File: src/rtl/nanoproc_pkg.sv
// Shared types and constants for the accumulator nanoprocessor.
package nanoproc_pkg;

  localparam int OP_W = 4;

  typedef enum logic [3:0] {
    OP_NOP = 4'h0,
    OP_XOR = 4'h1,
    OP_AND = 4'h2,
    OP_OR  = 4'h3,
    OP_ADD = 4'h4,
    OP_ADC = 4'h5,
    OP_SUB = 4'h6,
    OP_SBC = 4'h7,
    OP_ROL = 4'h8,
    OP_ROR = 4'h9,
    OP_LDA = 4'hA,
    OP_STA = 4'hB,
    OP_OUT = 4'hC,
    OP_JMP = 4'hD,
    OP_JNC = 4'hE,
    OP_JNZ = 4'hF
  } opcode_e;

  typedef enum logic [1:0] {
    ST_FETCH   = 2'd0,
    ST_DECODE  = 2'd1,
    ST_OPFETCH = 2'd2,
    ST_EXEC    = 2'd3
  } state_e;

endpackage

File: src/rtl/nanoproc_if.sv
// Memory and output-port bundle between the core and board logic.
interface nanoproc_if #(
  parameter int DATA_W = 8,
  parameter int ADDR_W = 8
);
  logic [ADDR_W-1:0] addr;
  logic [DATA_W-1:0] din;
  logic [DATA_W-1:0] dout;
  logic              write;
  logic [DATA_W-1:0] out_data;
  logic              out_valid;

  modport master (
    output addr, dout, write, out_data, out_valid,
    input  din
  );

  modport slave (
    input  addr, dout, write, out_data, out_valid,
    output din
  );
endinterface

File: src/rtl/nanoproc_alu.sv
// Combinational ALU: logic, add/sub with carry, rotates through carry, load.
module nanoproc_alu
  import nanoproc_pkg::*;
#(
  parameter int DATA_W = 8
) (
  input  opcode_e           op,
  input  logic [DATA_W-1:0] acc,
  input  logic [DATA_W-1:0] operand,
  input  logic              c_in,
  output logic [DATA_W-1:0] result,
  output logic              carry_out,
  output logic              zero
);

  logic [DATA_W:0] sum_s;
  logic [DATA_W:0] cin_ext_s;

  assign cin_ext_s = {{DATA_W{1'b0}}, c_in};

  // Compute the new accumulator and carry; subtraction borrow shows up as bit DATA_W.
  always_comb begin
    sum_s     = '0;
    result    = acc;
    carry_out = c_in;
    case (op)
      OP_XOR: result = acc ^ operand;
      OP_AND: result = acc & operand;
      OP_OR:  result = acc | operand;
      OP_ADD: begin
        sum_s = {1'b0, acc} + {1'b0, operand};
        {carry_out, result} = sum_s;
      end
      OP_ADC: begin
        sum_s = {1'b0, acc} + {1'b0, operand} + cin_ext_s;
        {carry_out, result} = sum_s;
      end
      OP_SUB: begin
        sum_s = {1'b0, acc} - {1'b0, operand};
        {carry_out, result} = sum_s;
      end
      OP_SBC: begin
        sum_s = {1'b0, acc} - {1'b0, operand} - cin_ext_s;
        {carry_out, result} = sum_s;
      end
      OP_ROL: {carry_out, result} = {acc, c_in};
      OP_ROR: {result, carry_out} = {c_in, acc};
      OP_LDA: result = operand;
      default: begin
        result    = acc;
        carry_out = c_in;
      end
    endcase
    zero = (result == {DATA_W{1'b0}});
  end

endmodule

File: src/rtl/nanoproc_core.sv
// Four-cycle accumulator nanoprocessor: FSM, PC, instruction, Acc, flags, output port.
module nanoproc_core
  import nanoproc_pkg::*;
#(
  parameter int DATA_W = 8,
  parameter int ADDR_W = 8
) (
  input  logic       clk,
  input  logic       reset,
  input  logic       en,
  nanoproc_if.master bus
);

  state_e            state_q, state_d;
  logic [ADDR_W-1:0] pc_q, pc_d;
  opcode_e           ir_q, ir_d;
  logic [DATA_W-1:0] acc_q, acc_d;
  logic              c_q, c_d;
  logic              z_q, z_d;
  logic [DATA_W-1:0] out_data_q, out_data_d;
  logic              out_valid_q, out_valid_d;

  logic [DATA_W-1:0] alu_res_s;
  logic              alu_c_s;
  logic              alu_z_s;
  logic [ADDR_W-1:0] jump_tgt_s;

  nanoproc_alu #(.DATA_W(DATA_W)) u_alu (
    .op        (ir_q),
    .acc       (acc_q),
    .operand   (bus.din),
    .c_in      (c_q),
    .result    (alu_res_s),
    .carry_out (alu_c_s),
    .zero      (alu_z_s)
  );

  assign jump_tgt_s = bus.din[ADDR_W-1:0];

  // Next-state logic; nothing advances while en is low, and out_valid is a single-cycle pulse.
  always_comb begin
    state_d     = state_q;
    pc_d        = pc_q;
    ir_d        = ir_q;
    acc_d       = acc_q;
    c_d         = c_q;
    z_d         = z_q;
    out_data_d  = out_data_q;
    out_valid_d = 1'b0;
    if (en) begin
      case (state_q)
        ST_FETCH: state_d = ST_DECODE;
        ST_DECODE: begin
          ir_d    = opcode_e'(bus.din[OP_W-1:0]);
          pc_d    = pc_q + ADDR_W'(1);
          state_d = ST_OPFETCH;
        end
        ST_OPFETCH: state_d = ST_EXEC;
        ST_EXEC: begin
          state_d = ST_FETCH;
          pc_d    = pc_q + ADDR_W'(1);
          case (ir_q)
            OP_XOR, OP_AND, OP_OR, OP_ADD, OP_ADC,
            OP_SUB, OP_SBC, OP_ROL, OP_ROR, OP_LDA: begin
              acc_d = alu_res_s;
              c_d   = alu_c_s;
              z_d   = alu_z_s;
            end
            OP_OUT: begin
              out_data_d  = acc_q;
              out_valid_d = 1'b1;
            end
            OP_JMP: pc_d = jump_tgt_s;
            OP_JNC: if (!c_q) pc_d = jump_tgt_s; else pc_d = pc_q + ADDR_W'(1);
            OP_JNZ: if (!z_q) pc_d = jump_tgt_s; else pc_d = pc_q + ADDR_W'(1);
            default: pc_d = pc_q + ADDR_W'(1);
          endcase
        end
        default: state_d = ST_FETCH;
      endcase
    end else begin
      out_valid_d = 1'b0;
    end
  end

  // State registers with synchronous reset; reset abandons any instruction in flight.
  always_ff @(posedge clk) begin
    if (reset) begin
      state_q     <= ST_FETCH;
      pc_q        <= '0;
      ir_q        <= OP_NOP;
      acc_q       <= '0;
      c_q         <= 1'b0;
      z_q         <= 1'b0;
      out_data_q  <= '0;
      out_valid_q <= 1'b0;
    end else begin
      state_q     <= state_d;
      pc_q        <= pc_d;
      ir_q        <= ir_d;
      acc_q       <= acc_d;
      c_q         <= c_d;
      z_q         <= z_d;
      out_data_q  <= out_data_d;
      out_valid_q <= out_valid_d;
    end
  end

  assign bus.addr      = pc_q;
  assign bus.dout      = acc_q;
  assign bus.out_data  = out_data_q;
  assign bus.out_valid = out_valid_q;
  // STA writes Acc into its own operand slot; suppressed during reset or stall.
  assign bus.write     = (state_q == ST_OPFETCH) && (ir_q == OP_STA) && en && !reset;

endmodule

File: src/flat_wrapper.sv
// flat-port wrapper written by rule: the top's interface ports become plain ports
module nanoproc_core_flat import nanoproc_pkg::*;
#(
  parameter int DATA_W = 8,
  parameter int ADDR_W = 8
)
  (clk, reset, en, bus_addr, bus_dout, bus_write, bus_out_data, bus_out_valid, bus_din);
  nanoproc_if #(.DATA_W(DATA_W), .ADDR_W(ADDR_W)) bus_i ();
  input  logic clk;
  input  logic reset;
  input  logic en;
  output wire logic [$bits(bus_i.addr)-1:0] bus_addr;
  output wire logic [$bits(bus_i.dout)-1:0] bus_dout;
  output wire logic [$bits(bus_i.write)-1:0] bus_write;
  output wire logic [$bits(bus_i.out_data)-1:0] bus_out_data;
  output wire logic [$bits(bus_i.out_valid)-1:0] bus_out_valid;
  input wire logic [$bits(bus_i.din)-1:0] bus_din;
  assign bus_addr = bus_i.addr;
  assign bus_dout = bus_i.dout;
  assign bus_write = bus_i.write;
  assign bus_out_data = bus_i.out_data;
  assign bus_out_valid = bus_i.out_valid;
  assign bus_i.din = bus_din;
  nanoproc_core #(.DATA_W(DATA_W), .ADDR_W(ADDR_W)) u_core (.clk(clk), .reset(reset), .en(en), .bus(bus_i));
endmodule
File: config.mk
export PLATFORM = ihp-sg13g2
export DESIGN_NAME = nanoproc_core_flat
export DESIGN_NICKNAME = d
export VERILOG_FILES = /design/src/rtl/nanoproc_pkg.sv /design/src/rtl/nanoproc_if.sv /design/src/rtl/nanoproc_alu.sv /design/src/rtl/nanoproc_core.sv /design/src/flat_wrapper.sv
export SDC_FILE = /design/constraint.sdc
export NUM_CORES = 1
export LEC_CHECK = 0
export ABC_AREA = 1
export BUFFER_PORTS_ARGS = -buffer_cell sg13g2_buf_4
export CAP_MARGIN = 20
export CORE_UTILIZATION = 45
export CTS_CLUSTER_DIAMETER = 60
export DETAILED_ROUTE_END_ITERATION = 10
export PLACE_DENSITY = 0.64
export SETUP_SLACK_MARGIN = 0.4
export SLEW_MARGIN = 25
export SYNTH_ARGS = -nofsm -noshare
export SYNTH_HDL_FRONTEND = slang
export SYNTH_SLANG_ARGS = --single-unit
File: constraint.sdc
create_clock -name clk -period 5.05 [get_ports clk]
set_input_delay 0.505 -clock clk [delete_from_list [all_inputs] [get_ports clk]]
set_output_delay 0.505 -clock clk [all_outputs]
set_load 0.02 [all_outputs]
After elaboration in Yosys (flattened, before gate mapping)
Index checks and enable logic that the tools add are counted.
- bits in registers: 33
- bits of input ports: 11
- output and inout bits: 26
- word-level logic and storage cells: 59
- $add $sub $neg: 5
- equality and inequality tests: 18
- mux-type cells: 8
- bitwise operators: 5
- reduce and logical (&&, ||, !) cells: 15
- operators by type and width (operator ; number):
    $pmux 8 s10 ; 1
    $eq 4x4->1 const B ; 8
    $pmux 8 s3 ; 1
    $eq 4x3->1 const B ; 4
    $mux 8 ; 2
    $pmux 8 s2 ; 1
    $reduce_or 10->1 ; 1
    $add 8x8->9 ; 1
    $add 9x1->9 ; 1
    $sub 8x8->9 ; 1
    $sub 9x1->9 ; 1
    $add 8x1->8 const B ; 1
    $and 8x8->8 ; 1
    $eq 4x2->1 const B ; 2
    $logic_not 8->1 ; 1
    $or 8x8->8 ; 1
    $pmux 2 s4 ; 1
    $xor 8x8->8 ; 1
    $pmux 1 s6 ; 1
    $reduce_and 3->1 ; 2
    $reduce_bool 6->1 ; 1
    $eq 2x2->1 const B ; 2
    $eq 4x1->1 const B ; 1
    $reduce_and 2->1 ; 2
    other kinds (9) ; 12

Logic depth before layout (Yosys ltp)
Gate-level depths: netlist of the first run.
- depth after elaboration: 4
- mapped depth: 24
- mapped depth without buffers: 23

By module
A second synthesis of the first run with hierarchy kept.
- cell total of the unflattened synthesis: 476
- area, all modules: 5432.0 um^2
- modules (own cells, without submodules) (module ; instances ; cells each ; area an instance (um^2) ; sequential area each (um^2)):
    nanoproc_core ; 1 ; 189 ; 2921.2 ; 1616.6
    nanoproc_alu ; 1 ; 287 ; 2510.8 ; 0.0

Worst setup path after synthesis of the first run
OpenSTA, ideal clock, no wires.
- kind: input -> register
- from: in bus_din[1]
- to: reg u_core.z_q
- setup time: 118 ps
- arrival: 1853 ps
- data required time: 4932 ps
- setup slack: 3079 ps
- stages: 16
- path buffers: 1
- path through: buf_8 > xor2_1 > xor2_1 > nand2b_1 > nor2_2 > inv_2 > nor2_2 > inv_2 > nor2_2 > nand3_1 > nor2b_1 > nor3_1 > nand3_1 > nor2_1 > nor2b_1 > nor2b_2
- cells in the longest elaborated chain, start to end: 4
- elaborated cells on any way between the ends: 9
- classes of those cells: add/sub: 4; mux: 1; bitwise: 3; reduce/logical: 1
- RTL lines (what ; line ; text):
    start, declared ; flat_wrapper.sv:17 ; input wire logic [$bits(bus_i.din)-1:0] bus_din;
    $sub 8x8->9 / $add 8x8->9 (equally long branches) ; -- ;
    $sub 9x1->9 / $add 9x1->9 (equally long branches) ; nanoproc_alu.sv:43, nanoproc_alu.sv:35 ;
    $pmux 8 s10 * ; nanoproc_alu.sv:26 ; case (op)
    $logic_not 8->1 * ; nanoproc_alu.sv:54 ; zero = (result == {DATA_W{1'b0}});
    end signal, assigned ; nanoproc_core.sv:103 ; z_q <= z_d;
    end, declared ; nanoproc_core.sv:19 ; logic z_q, z_d;
Every way passes the cells marked *; elsewhere a longest branch is shown, timed or not.
A chain may end at the register's enable or synchronous reset.

Worst setup path in the final report of the first run
- from: reg u_core.acc_q[1], in the netlist u_core.bus.dout[1]
- to: reg u_core.z_q
- cells in the longest elaborated chain, start to end: 4
- elaborated cells on any way between the ends: 9
- classes of those cells: add/sub: 4; mux: 1; bitwise: 3; reduce/logical: 1
- RTL lines (what ; line ; text):
    start, declared ; nanoproc_core.sv:17 ; logic [DATA_W-1:0] acc_q, acc_d;
    start signal, assigned ; nanoproc_core.sv:92 ; acc_q <= '0;
    start signal, assigned ; nanoproc_core.sv:101 ; acc_q <= acc_d;
    $sub 8x8->9 / $add 8x8->9 (equally long branches) ; -- ;
    $sub 9x1->9 / $add 9x1->9 (equally long branches) ; nanoproc_alu.sv:43, nanoproc_alu.sv:35 ;
    $pmux 8 s10 * ; nanoproc_alu.sv:26 ;
    $logic_not 8->1 * ; nanoproc_alu.sv:54 ;
Marks and branches as above.

==> results of run 1 <==
## cell usage in the layout (no fill, tap or decap), drive strengths merged, types with 9 or more instances in the layout
| cell type | synthesis | layout |
|---|---|---|
| inv | 79 | 86 |
| nor2b | 10 | 10 |
| dfrbpq | 33 | 33 |
| a21oi | 47 | 47 |
| buf | 20 | 61 |
| a221oi | 11 | 11 |
| xnor2 | 11 | 11 |
| tiehi | 1 | 33 |
| nand2 | 108 | 108 |
| nor2 | 61 | 61 |
| nand3 | 32 | 32 |
| o21ai | 38 | 38 |
| nor3 | 9 | 9 |
## per-stage QoR
stage	hold slack [ns]	cells	total power [µW]	util, %	area (µm²)
final	0.291	566	571	54.1	6300
after global routing	0.312	566	596	54.1	6300
after CTS	0.295	566	576	54.1	6300
after detailed placement	0.283	550	435	52.7	6130
after global placement	0.280	550	435	52.7	6130
after floorplan	0.292	518	414	-	5730
## worst paths after layout
kind	start	end	cells past startpoint
worst max-delay path	u_core.bus.dout[1]	u_core.z_q	19
worst min-delay path	u_core.bus.out_data[4]	u_core.bus.out_data[4]	2
worst max register to register	u_core.bus.dout[1]	u_core.z_q	19
worst min register to register	u_core.bus.out_data[4]	u_core.bus.out_data[4]	2
## layer usage
layer / track usage [%] / vias up / part of all wire (%)
Metal1: - / 1717 / -
Metal2: 21.1 / 1503 / 49
Metal5: 0 / - / 0.55
Metal3: 13.0 / 117 / 44
Metal4: 0.240 / 9 / 6.4
## critical path: cells and delay by family (launching register included)
family	cells	cell delay [ns]
flops	1	0.23
simple gates	14	1.09
xor+xnor	2	0.42
buf+inv	3	0.28
## flip-flops by register name, summed over array words and instances, names as in the netlist
name,flops
u_core.bus.addr,8
u_core.bus.dout,8
u_core.bus.out_data,8
u_core.bus.out_valid,1
u_core.c_q,1
u_core.ir_q,4
u_core.state_q,2
u_core.z_q,1
## power breakdown
part,switching [µW],internal [µW]
Clock,69.0,69.5
Combinational,48.9,21.9
Sequential,3.01,358
Total,121,449
## area by class of cell
class,count,area share [%]
timing repair buffer,52,10.1
inverter,79,7.12
clock buffer,9,2.07
tie,33,3.80
clock inverter,7,0.605
sequential,33,25.7
multi-input combinational,353,50.6
## kinds of logic after synthesis
| logic type | share of synthesized area (%) |
|---|---|
| AOI/OAI and AO/OA | 19.4 |
| xor gates and xnor gates | 3.43 |
| buffers and inverters | 12.5 |
| DFF | 29.4 |
| other | 0.132 |
| and+or+nand+nor | 35.1 |
==> results by group, run 1 <==
Yosys
  • Synth top cells by count: nand2_1 (89), inv_1 (69), nor2_1 (52)
  • Yosys top cell area share: 29.4%
  • Yosys warns: 1
  • Largest area contributor in the netlist: dfrbpq_1
  • Unique masters post-synth: 28
  • Count leader, synth: nand2_1
  • Avg Cell Area, Syn: 11.3 µm²
  • Sequential share of the synthesized area: 29.4%
  • Cell area after synthesis: 0.00550 mm²
  • Prevailing post-synth register cell: dfrbpq_1
  • Cells after Synth: 486
  • Top cells by area, synth: dfrbpq_1 (29%), nand2_1 (12%), a21oi_1 (7.8%)
  • Yosys reg bits: 33

Critical path
  • Worst EP arrival: 2.24 ns
  • CP Capture Type: flip-flop
  • Crit path kind: flip-flop to flip-flop
  • Crit Path Max Fanout: 7
  • Largest stage delay, worst path: 0.25 ns
  • Worst setup SP type: flip-flop
  • Most used cell, CP: nand2_1
  • Worst path slowest cell: xor2_1
  • Critical path, cell by cell: buf_1 -> xor2_1 -> xor2_1 -> nand2b_1 -> nor2_2 -> inv_2 -> nor2_2 -> inv_2 -> nor2_2 -> nand3_1 -> nand2_1 -> nand2_1 -> nand2_1 -> nand2_1 -> nor2_1 -> nand2_1 -> nor2_1 -> nor2b_1 -> nor2b_2
  • Critical path required time: 5.16 ns
  • R2R setup slack: 2.92 ns

Timing
  • Pins over their fanout limit: 0
  • Max Slew Vio Count: 0
  • Final worst setup slack: 2.92 ns
  • RSZ-0062 raised after global routing: false
  • Worst-Margin Slew: 0.595 ns
  • Setup_tns: 0 ns
  • Max-slew headroom: 76.3%
  • Achievable frequency: 470 MHz
  • Tcrit/Tclk final: 42.1%
  • Fin Clk Skew: 0.0106 ns
  • Setup violators final: 0
  • Fin crit period: 2.13 ns
  • Final number of hold-violating endpoints: 0

Route
  • Drt total wl: 12600 µm
  • DRT antenna net count: 0
  • Metal2 Wirelength: 6160 µm
  • Routed length per instance: 22.3 µm
  • Residual DRC: 0
  • Initial DRC count: 236
  • DR WL Metal4: 806 µm
  • DR vias/cell: 5.91
  • Initial DRT Pass Iterations: 5
  • Via count: 3346
  • Routed wl Metal3: 5600 µm

Global route
  • Largest net degree at the start of global routing: 9
  • Tot GR Track Use: 8.35%
  • Vias in the first global route: 3309
  • First-pass GRT wire length: 20300 µm
  • GRT overflow: 0
  • Initial antenna violation count: 0

Clock tree
  • Hold Buf Count CTS: 0
  • CTS resizes: 0
  • Root Driver: buf_4
  • Clock slew at reported path FFs: 0.05 ns
  • Clock Path Buffers: 2
  • CTS tree: done
  • CTS H-tree lvls: 3
  • Setup repair bufs after CTS: 0
  • CTS sink cnt: 33
  • CTS Buf Count: 9
  • Clock latency on the worst-skew pair: 0.23 ns

Floorplan
  • Die ar.: 0.0212 mm²
  • Core Box Area: 0.0116 mm²
  • Effective utilization at floorplan: 47.2%
  • Die Wd: 146 µm
  • Cell Rows: 28
  • Io pins: 37
  • Tapcells: 0
  • Die H: 146 µm

Layout
  • Final #Nets: 572
  • P&R area growth vs syn: 14.6%
  • Share of cells above drive strength 1: 15.4%
  • Area occupied by multi-input gates: 0.00318 mm²
  • Reg area: 0.00162 mm²
  • Antenna diodes: 0
  • Fill count: 723

Hold path
  • Worst min path class: flip-flop to flip-flop

Place
  • Port Buf Inserts: 36
  • Detail Placement HPWL: 10200 µm
  • RD Place Congestion: 0.500
  • Post-Place Worst Slack: 2.76 ns

Pwr
  • Static leakage: 0.354 µW
  • Maximum vdd drop: 2.55 mV
  • Pwr Density: 90.7 mW/mm²

Run status
  • Status: finished, final reports clean

Job
  • Max Cap Viol: 0
Power figures use the tool's default switching activity.
==> run 2: changes to the inputs <==
--- a/config.mk
+++ b/config.mk
@@ -5,13 +5,13 @@
 export SDC_FILE = /design/constraint.sdc
 export NUM_CORES = 1
 export LEC_CHECK = 0
-export ABC_AREA = 1
+export ABC_AREA = 0
 export BUFFER_PORTS_ARGS = -buffer_cell sg13g2_buf_4
 export CAP_MARGIN = 20
 export CORE_UTILIZATION = 45
 export CTS_CLUSTER_DIAMETER = 60
 export DETAILED_ROUTE_END_ITERATION = 10
-export PLACE_DENSITY = 0.64
+export PLACE_DENSITY = 0.65
 export SETUP_SLACK_MARGIN = 0.4
 export SLEW_MARGIN = 25
 export SYNTH_ARGS = -nofsm -noshare
==> constraint.sdc (replaced) <==
create_clock -name clk -period 1.7 [get_ports clk]
set_input_delay 0.17 -clock clk [delete_from_list [all_inputs] [get_ports clk]]
set_output_delay 0.17 -clock clk [all_outputs]
set_load 0.02 [all_outputs]
==> results by group, run 2 <==
Run status
  • Status: finished with violations
  • Failing checks: setup timing

Route
  • Initial DRT Pass Iterations: 5
  • DR vias/cell: 5.99
  • Initial DRC count: 421
  • DRT antenna net count: 0
  • Via count: 4506
  • Drt total wl: 17700 µm
  • Residual DRC: 0
  • Routed length per instance: 23.5 µm

Critical path
  • Worst setup SP type: flip-flop
  • Crit Path Max Fanout: 4
  • Crit path depth: 13
  • Critical path required time: 1.80 ns
  • Crit path kind: flip-flop to flip-flop
  • Most used cell, CP: o21ai_1
  • CP top delay family: simple AND/OR/NAND/NOR gates
  • Critical path, cell by cell: buf_1 -> buf_8 -> xor2_1 -> or4_2 -> o21ai_1 -> o21ai_1 -> buf_1 -> nor3_2 -> o21ai_1 -> a21o_1 -> or4_1 -> or4_1 -> o21ai_1
  • Reg2reg path depth: 13
  • Worst path slowest cell: or4_2
  • Buffers & Inverters on Critical Path: 3
  • Worst EP arrival: 2.12 ns
  • CP Capture Type: flip-flop
  • Largest stage delay, worst path: 0.27 ns

Pwr
  • Static leakage: 0.386 µW
  • Post-layout power: 1790 µW
  • Maximum vdd drop: 3.54 mV
  • Pwr Density: 206 mW/mm²

Timing
  • Tcrit/Tclk final: 119%
  • Worst-Margin Slew: 0.251 ns
  • RSZ-0062 raised after global routing: true
  • Max Slew Vio Count: 0
  • Final worst setup slack: -0.322 ns
  • Setup violators final: 6
  • Fin Clk Skew: 0.00559 ns
  • Achievable frequency: 495 MHz
  • Fin crit period: 2.02 ns
  • Pins over their fanout limit: 0
  • Max-slew headroom: 90.0%
  • Final number of hold-violating endpoints: 0

Yosys
  • Synth top cells by count: nor2_1 (71), o21ai_1 (56), nand2_1 (54)
  • Cells after Synth: 543
  • Prevailing post-synth register cell: dfrbpq_1
  • Unique masters post-synth: 38
  • Largest area contributor in the netlist: dfrbpq_1
  • Yosys reg bits: 33
  • Cell area after synthesis: 0.00661 mm²
  • Avg Cell Area, Syn: 12.2 µm²
  • Yosys warns: 1
  • Yosys top cell area share: 24.5%
  • Sequential share of the synthesized area: 24.5%
  • Count leader, synth: nor2_1
  • Top cells by area, synth: dfrbpq_1 (24%), nor2_1 (7.8%), o21ai_1 (7.7%)

Layout
  • Util after Layout: 61.6%
  • Final #Nets: 758
  • Antenna diodes: 0
  • Most frequent cells in the layout: buf_1 (130), nor2_1 (63), o21ai_1 (56)
  • Share of cells above drive strength 1: 18.6%
  • Most common cell after layout, fill and taps aside: buf_1
  • P&R area growth vs syn: 31.6%

Place
  • Post-Place Worst Slack: -0.282 ns
  • RD Place Congestion: 0.529
  • Port Buf Inserts: 36
  • Detail Placement HPWL: 13800 µm

Global route
  • Largest net degree at the start of global routing: 9
  • GRT overflow: 0
  • Tot GR Track Use: 9.91%
  • First-pass GRT wire length: 27800 µm
  • Initial antenna violation count: 0
  • Vias in the first global route: 4394

Clock tree
  • Clock Path Buffers: 2
  • CTS tree: done
  • Root Driver: buf_4
  • Hold Buf Count CTS: 0
  • CTS Buf Count: 9
  • Clock latency on the worst-skew pair: 0.23 ns
  • Clock slew at reported path FFs: 0.04 ns
  • CTS H-tree lvls: 3
  • CTS sink cnt: 33

Hold path
  • Hold depth: 2
  • Worst min path class: input port to flip-flop

Floorplan
  • Core Box Area: 0.0141 mm²
  • Io pins: 37
  • Die H: 156 µm
  • Effective utilization at floorplan: 46.8%
  • Die ar.: 0.0244 mm²
  • Cell Rows: 31
  • Tapcells: 0
  • Die Wd: 156 µm

Job
  • Max Cap Viol: 0
==> run 2: changes by cell type in the layout (fill, tap and decap cells not counted), sizes merged, moves of 18 or more <==
cell / previous run / this run
buf: 61 / 226
inv: 86 / 28
nand2: 108 / 54
o21ai: 38 / 56
nand2b: 6 / 24
nand3: 32 / 12
==> run 2: logic make-up (layout without fill, tap and decap cells) <==
group	count (synthesis)	count (layout)	share of synthesized area, %
buffers and inverters	77	254	12.4
multiplexers	6	6	1.67
other	1	33	0.110
AND/OR/NAND/NOR	249	249	32.3
XOR/XNOR	24	24	5.27
AO/OA/AOI/OAI	153	153	23.8
flip-flops	33	33	24.5
==> run 2: per-stage QoR <==
stage	setup TNS, ns	hold slack (ns)	area [µm²]	instances
global route	-1.89	0.0848	8700	752
global placement	-0.946	0.295	7860	709
CTS	-0.709	0.0957	8480	747
detailed placement	-1.10	0.298	7860	709
floorplan	-0.124	0.277	6900	575
finish	-1.26	0.107	8700	752
==> run 2: layout make-up <==
cell class	instances	area, µm²
fill	797	5420
multi-input combinational	432	4300
timing repair buffer	217	2220
sequential	33	1630
tie	33	240
inverter	21	134
clock buffer	9	131
clock inverter	7	38.1
==> run 2: metal layers <==
layer   routed length [µm]  vias to the layer above  track usage (%)  part of all wire [%]
Metal5                  61                        -                0                  0.35
Metal4                1250                        6            0.899                   7.1
Metal3                7040                      186             14.2                    40
Metal2                9310                     2027             25.9                    53
Metal1                   -                     2287                -                     -
==> run 2: where the power goes <==
group | switching, µW | internal [µW]
sequential | 9.50 | 1060
clock | 217 | 206
combinational | 170 | 122
==> run 2: worst paths after layout <==
path                           from                endpoint  slack, ns
min reg2reg  u_core.bus.out_data[6]  u_core.bus.out_data[6]       0.31
max reg2reg      u_core.bus.dout[1]              u_core.z_q      -0.32
min                           reset  u_core.bus.out_data[0]       0.11
max              u_core.bus.dout[1]              u_core.z_q      -0.32
==> run 2: what timing repair did <==
item                                   CTS  global route
setup endpoints to repair               19            28
setup buffers                           22             5
pin swaps                               30            15
gates resized for setup                 55            31
endpoints found under the hold margin    0             0
==> run 2: worst reg2reg max path: stages (launching register included) <==
cell	delay, ns
dfrbpq_2	0.20
buf_1	0.08
buf_8	0.08
xor2_1	0.11
or4_2	0.27
o21ai_1	0.12
o21ai_1	0.16
buf_1	0.12
nor3_2	0.11
o21ai_1	0.12
a21o_1	0.15
or4_1	0.17
or4_1	0.16
o21ai_1	0.04
==> run 3: changes to the inputs <==
--- a/config.mk
+++ b/config.mk
@@ -12,6 +12,7 @@
 export CTS_CLUSTER_DIAMETER = 60
 export DETAILED_ROUTE_END_ITERATION = 10
 export PLACE_DENSITY = 0.65
+export RECOVER_POWER = 100
 export SETUP_SLACK_MARGIN = 0.4
 export SLEW_MARGIN = 25
 export SYNTH_ARGS = -nofsm -noshare
==> results by group, run 3 (synthesis gave the netlist of run 2 again) <==
Clock tree
  • CTS sink cnt: 33
  • CTS H-tree lvls: 3
  • CTS Buf Count: 9
  • Clock slew at reported path FFs: 0.04 ns
  • Clock Path Buffers: 2
  • CTS tree: done
  • Root Driver: buf_4
  • Clock latency on the worst-skew pair: 0.23 ns
  • Hold Buf Count CTS: 0

Global route
  • GRT overflow: 0
  • Largest net degree at the start of global routing: 9
  • Tot GR Track Use: 9.91%
  • Initial antenna violation count: 0
  • First-pass GRT wire length: 27800 µm
  • Vias in the first global route: 4394

Run status
  • Failing checks: setup timing
  • Status: finished with violations

Layout
  • P&R area growth vs syn: 29.6%
  • Final #Nets: 758
  • Antenna diodes: 0
  • Most common cell after layout, fill and taps aside: buf_1
  • Share of cells above drive strength 1: 16.2%
  • Most frequent cells in the layout: buf_1 (148), nor2_1 (63), o21ai_1 (56)
  • Fill count: 811
  • Layout Cells excl Fill: 752
  • Final design instance area without fill: 0.00857 mm²

Place
  • Post-placement cell area: 0.00786 mm²
  • Post-Place Worst Slack: -0.282 ns
  • DP Cell Count: 709
  • Port Buf Inserts: 36
  • RD Place Congestion: 0.529
  • Detail Placement HPWL: 13800 µm

Critical path
  • Crit path kind: flip-flop to flip-flop
  • Most used cell, CP: o21ai_1
  • Worst R2R Start: u_core.bus.dout[1]
  • Reg2reg path depth: 13
  • R2R setup slack: -0.32 ns
  • Worst EP arrival: 2.12 ns
  • Crit Path Max Fanout: 4
  • Largest stage delay, worst path: 0.27 ns
  • CP Capture Type: flip-flop
  • Worst path slowest cell: or4_2
  • Critical path required time: 1.80 ns
  • Worst setup SP type: flip-flop
  • R2R Path End: u_core.z_q
  • Critical path, cell by cell: buf_1 -> buf_8 -> xor2_1 -> or4_2 -> o21ai_1 -> o21ai_1 -> buf_1 -> nor3_2 -> o21ai_1 -> a21o_1 -> or4_1 -> or4_1 -> o21ai_1

Floorplan
  • Io pins: 37
  • Die Wd: 156 µm
  • Core Box Area: 0.0141 mm²
  • Tapcells: 0
  • Die ar.: 0.0244 mm²
  • Effective utilization at floorplan: 46.8%
  • Die H: 156 µm
  • Cell Rows: 31

Timing
  • Fin crit period: 2.02 ns
  • Fin Clk Skew: 0.00583 ns
  • Final number of hold-violating endpoints: 0
  • Setup violators final: 6
  • Max-slew headroom: 90.3%
  • Final worst setup slack: -0.321 ns
  • RSZ-0062 raised after global routing: true
  • Pins over their fanout limit: 0
  • Tcrit/Tclk final: 119%
  • Worst-Margin Slew: 0.243 ns
  • Max Slew Vio Count: 0
  • Achievable frequency: 495 MHz

Route
  • Residual DRC: 0
  • Initial DRC count: 426
  • DRT antenna net count: 0
  • Initial DRT Pass Iterations: 5
  • Via count: 4522
  • DR vias/cell: 6.01
  • Drt total wl: 17700 µm
  • Routed length per instance: 23.5 µm

Pwr
  • Maximum vdd drop: 3.57 mV
  • Static leakage: 0.389 µW
  • Pwr Density: 209 mW/mm²

Hold path
  • Worst min path class: input port to flip-flop
  • Hold_sp: reset
  • Hold depth: 2
  • Worst Hold End: u_core.bus.out_data[0]

Job
  • Max Cap Viol: 0
[run 3: changes by cell type in the layout (fill, tap and decap cells not counted)]
cell,change
buf_1,+18
buf_4,-18
[run 3: repair_timing]
action                     in CTS  in global routing
hold endpoints to repair        0                  0
gates resized for setup        55                 31
setup endpoints to repair      19                 28
pin swaps                      30                 15
setup buffers                  22                  5
[run 3: report_power, final]
| part | internal [µW] | total, µW | switching, µW |
|---|---|---|---|
| logic | 121 | 291 | 170 |
| clock network | 207 | 425 | 219 |
| registers | 1060 | 1070 | 9.39 |
[run 3: how the worst max path moves through the flow]
stage                                   from          to  slack (ns)  depth (start not counted)
after CTS                 u_core.bus.dout[1]  u_core.z_q       -0.20                         13
after global routing      u_core.bus.dout[1]  u_core.z_q       -0.40                         12
after floorplan           u_core.bus.dout[0]  u_core.z_q       -0.11                         13
after detailed placement          bus_din[1]  u_core.z_q       -0.28                         12
after global placement            bus_din[0]  u_core.z_q       -0.25                         12
final                     u_core.bus.dout[1]  u_core.z_q       -0.32                         13
[run 3: metrics by stage]
step / hold WS (ns) / setup TNS [ns] / total power (µW) / util (%)
final: 0.107 / -1.25 / 1790 / 60.7
after CTS: 0.0957 / -0.709 / 1790 / 60.1
after floorplan: 0.277 / -0.124 / 1270 / -
after detailed placement: 0.298 / -1.10 / 1340 / 55.7
after global routing: 0.0848 / -1.89 / 1870 / 60.7
after global placement: 0.295 / -0.946 / 1340 / 55.7
[run 3: worst max-delay path: cells and delay by family, from the launching register on]
kind | cells | cell delay [ns]
xor gates and xnor gates | 1 | 0.11
AOI/OAI and AO/OA | 5 | 0.59
DFF | 1 | 0.20
buffers and inverters | 3 | 0.28
and+or+nand+nor | 4 | 0.71
[run 3: layout make-up]
type | count | area, µm² | share of cell area (%)
Clock buffer | 9 | 131 | 1.52
Clock inverter | 7 | 38.1 | 0.445
Inverter | 21 | 134 | 1.57
Multi-Input combinational cell | 432 | 4300 | 50.2
Sequential cell | 33 | 1630 | 19.0
Tie cell | 33 | 240 | 2.80
Timing Repair Buffer | 217 | 2090 | 24.4
[run 3: layer usage]
metal,part of all wire (%),vias up,wire [µm],GRT usage (%)
Metal1,-,2286,-,-
Metal2,52,2019,9230,25.9
Metal3,40,211,7030,14.2
Metal4,7.6,6,1350,0.899
Metal5,0.54,-,95,0
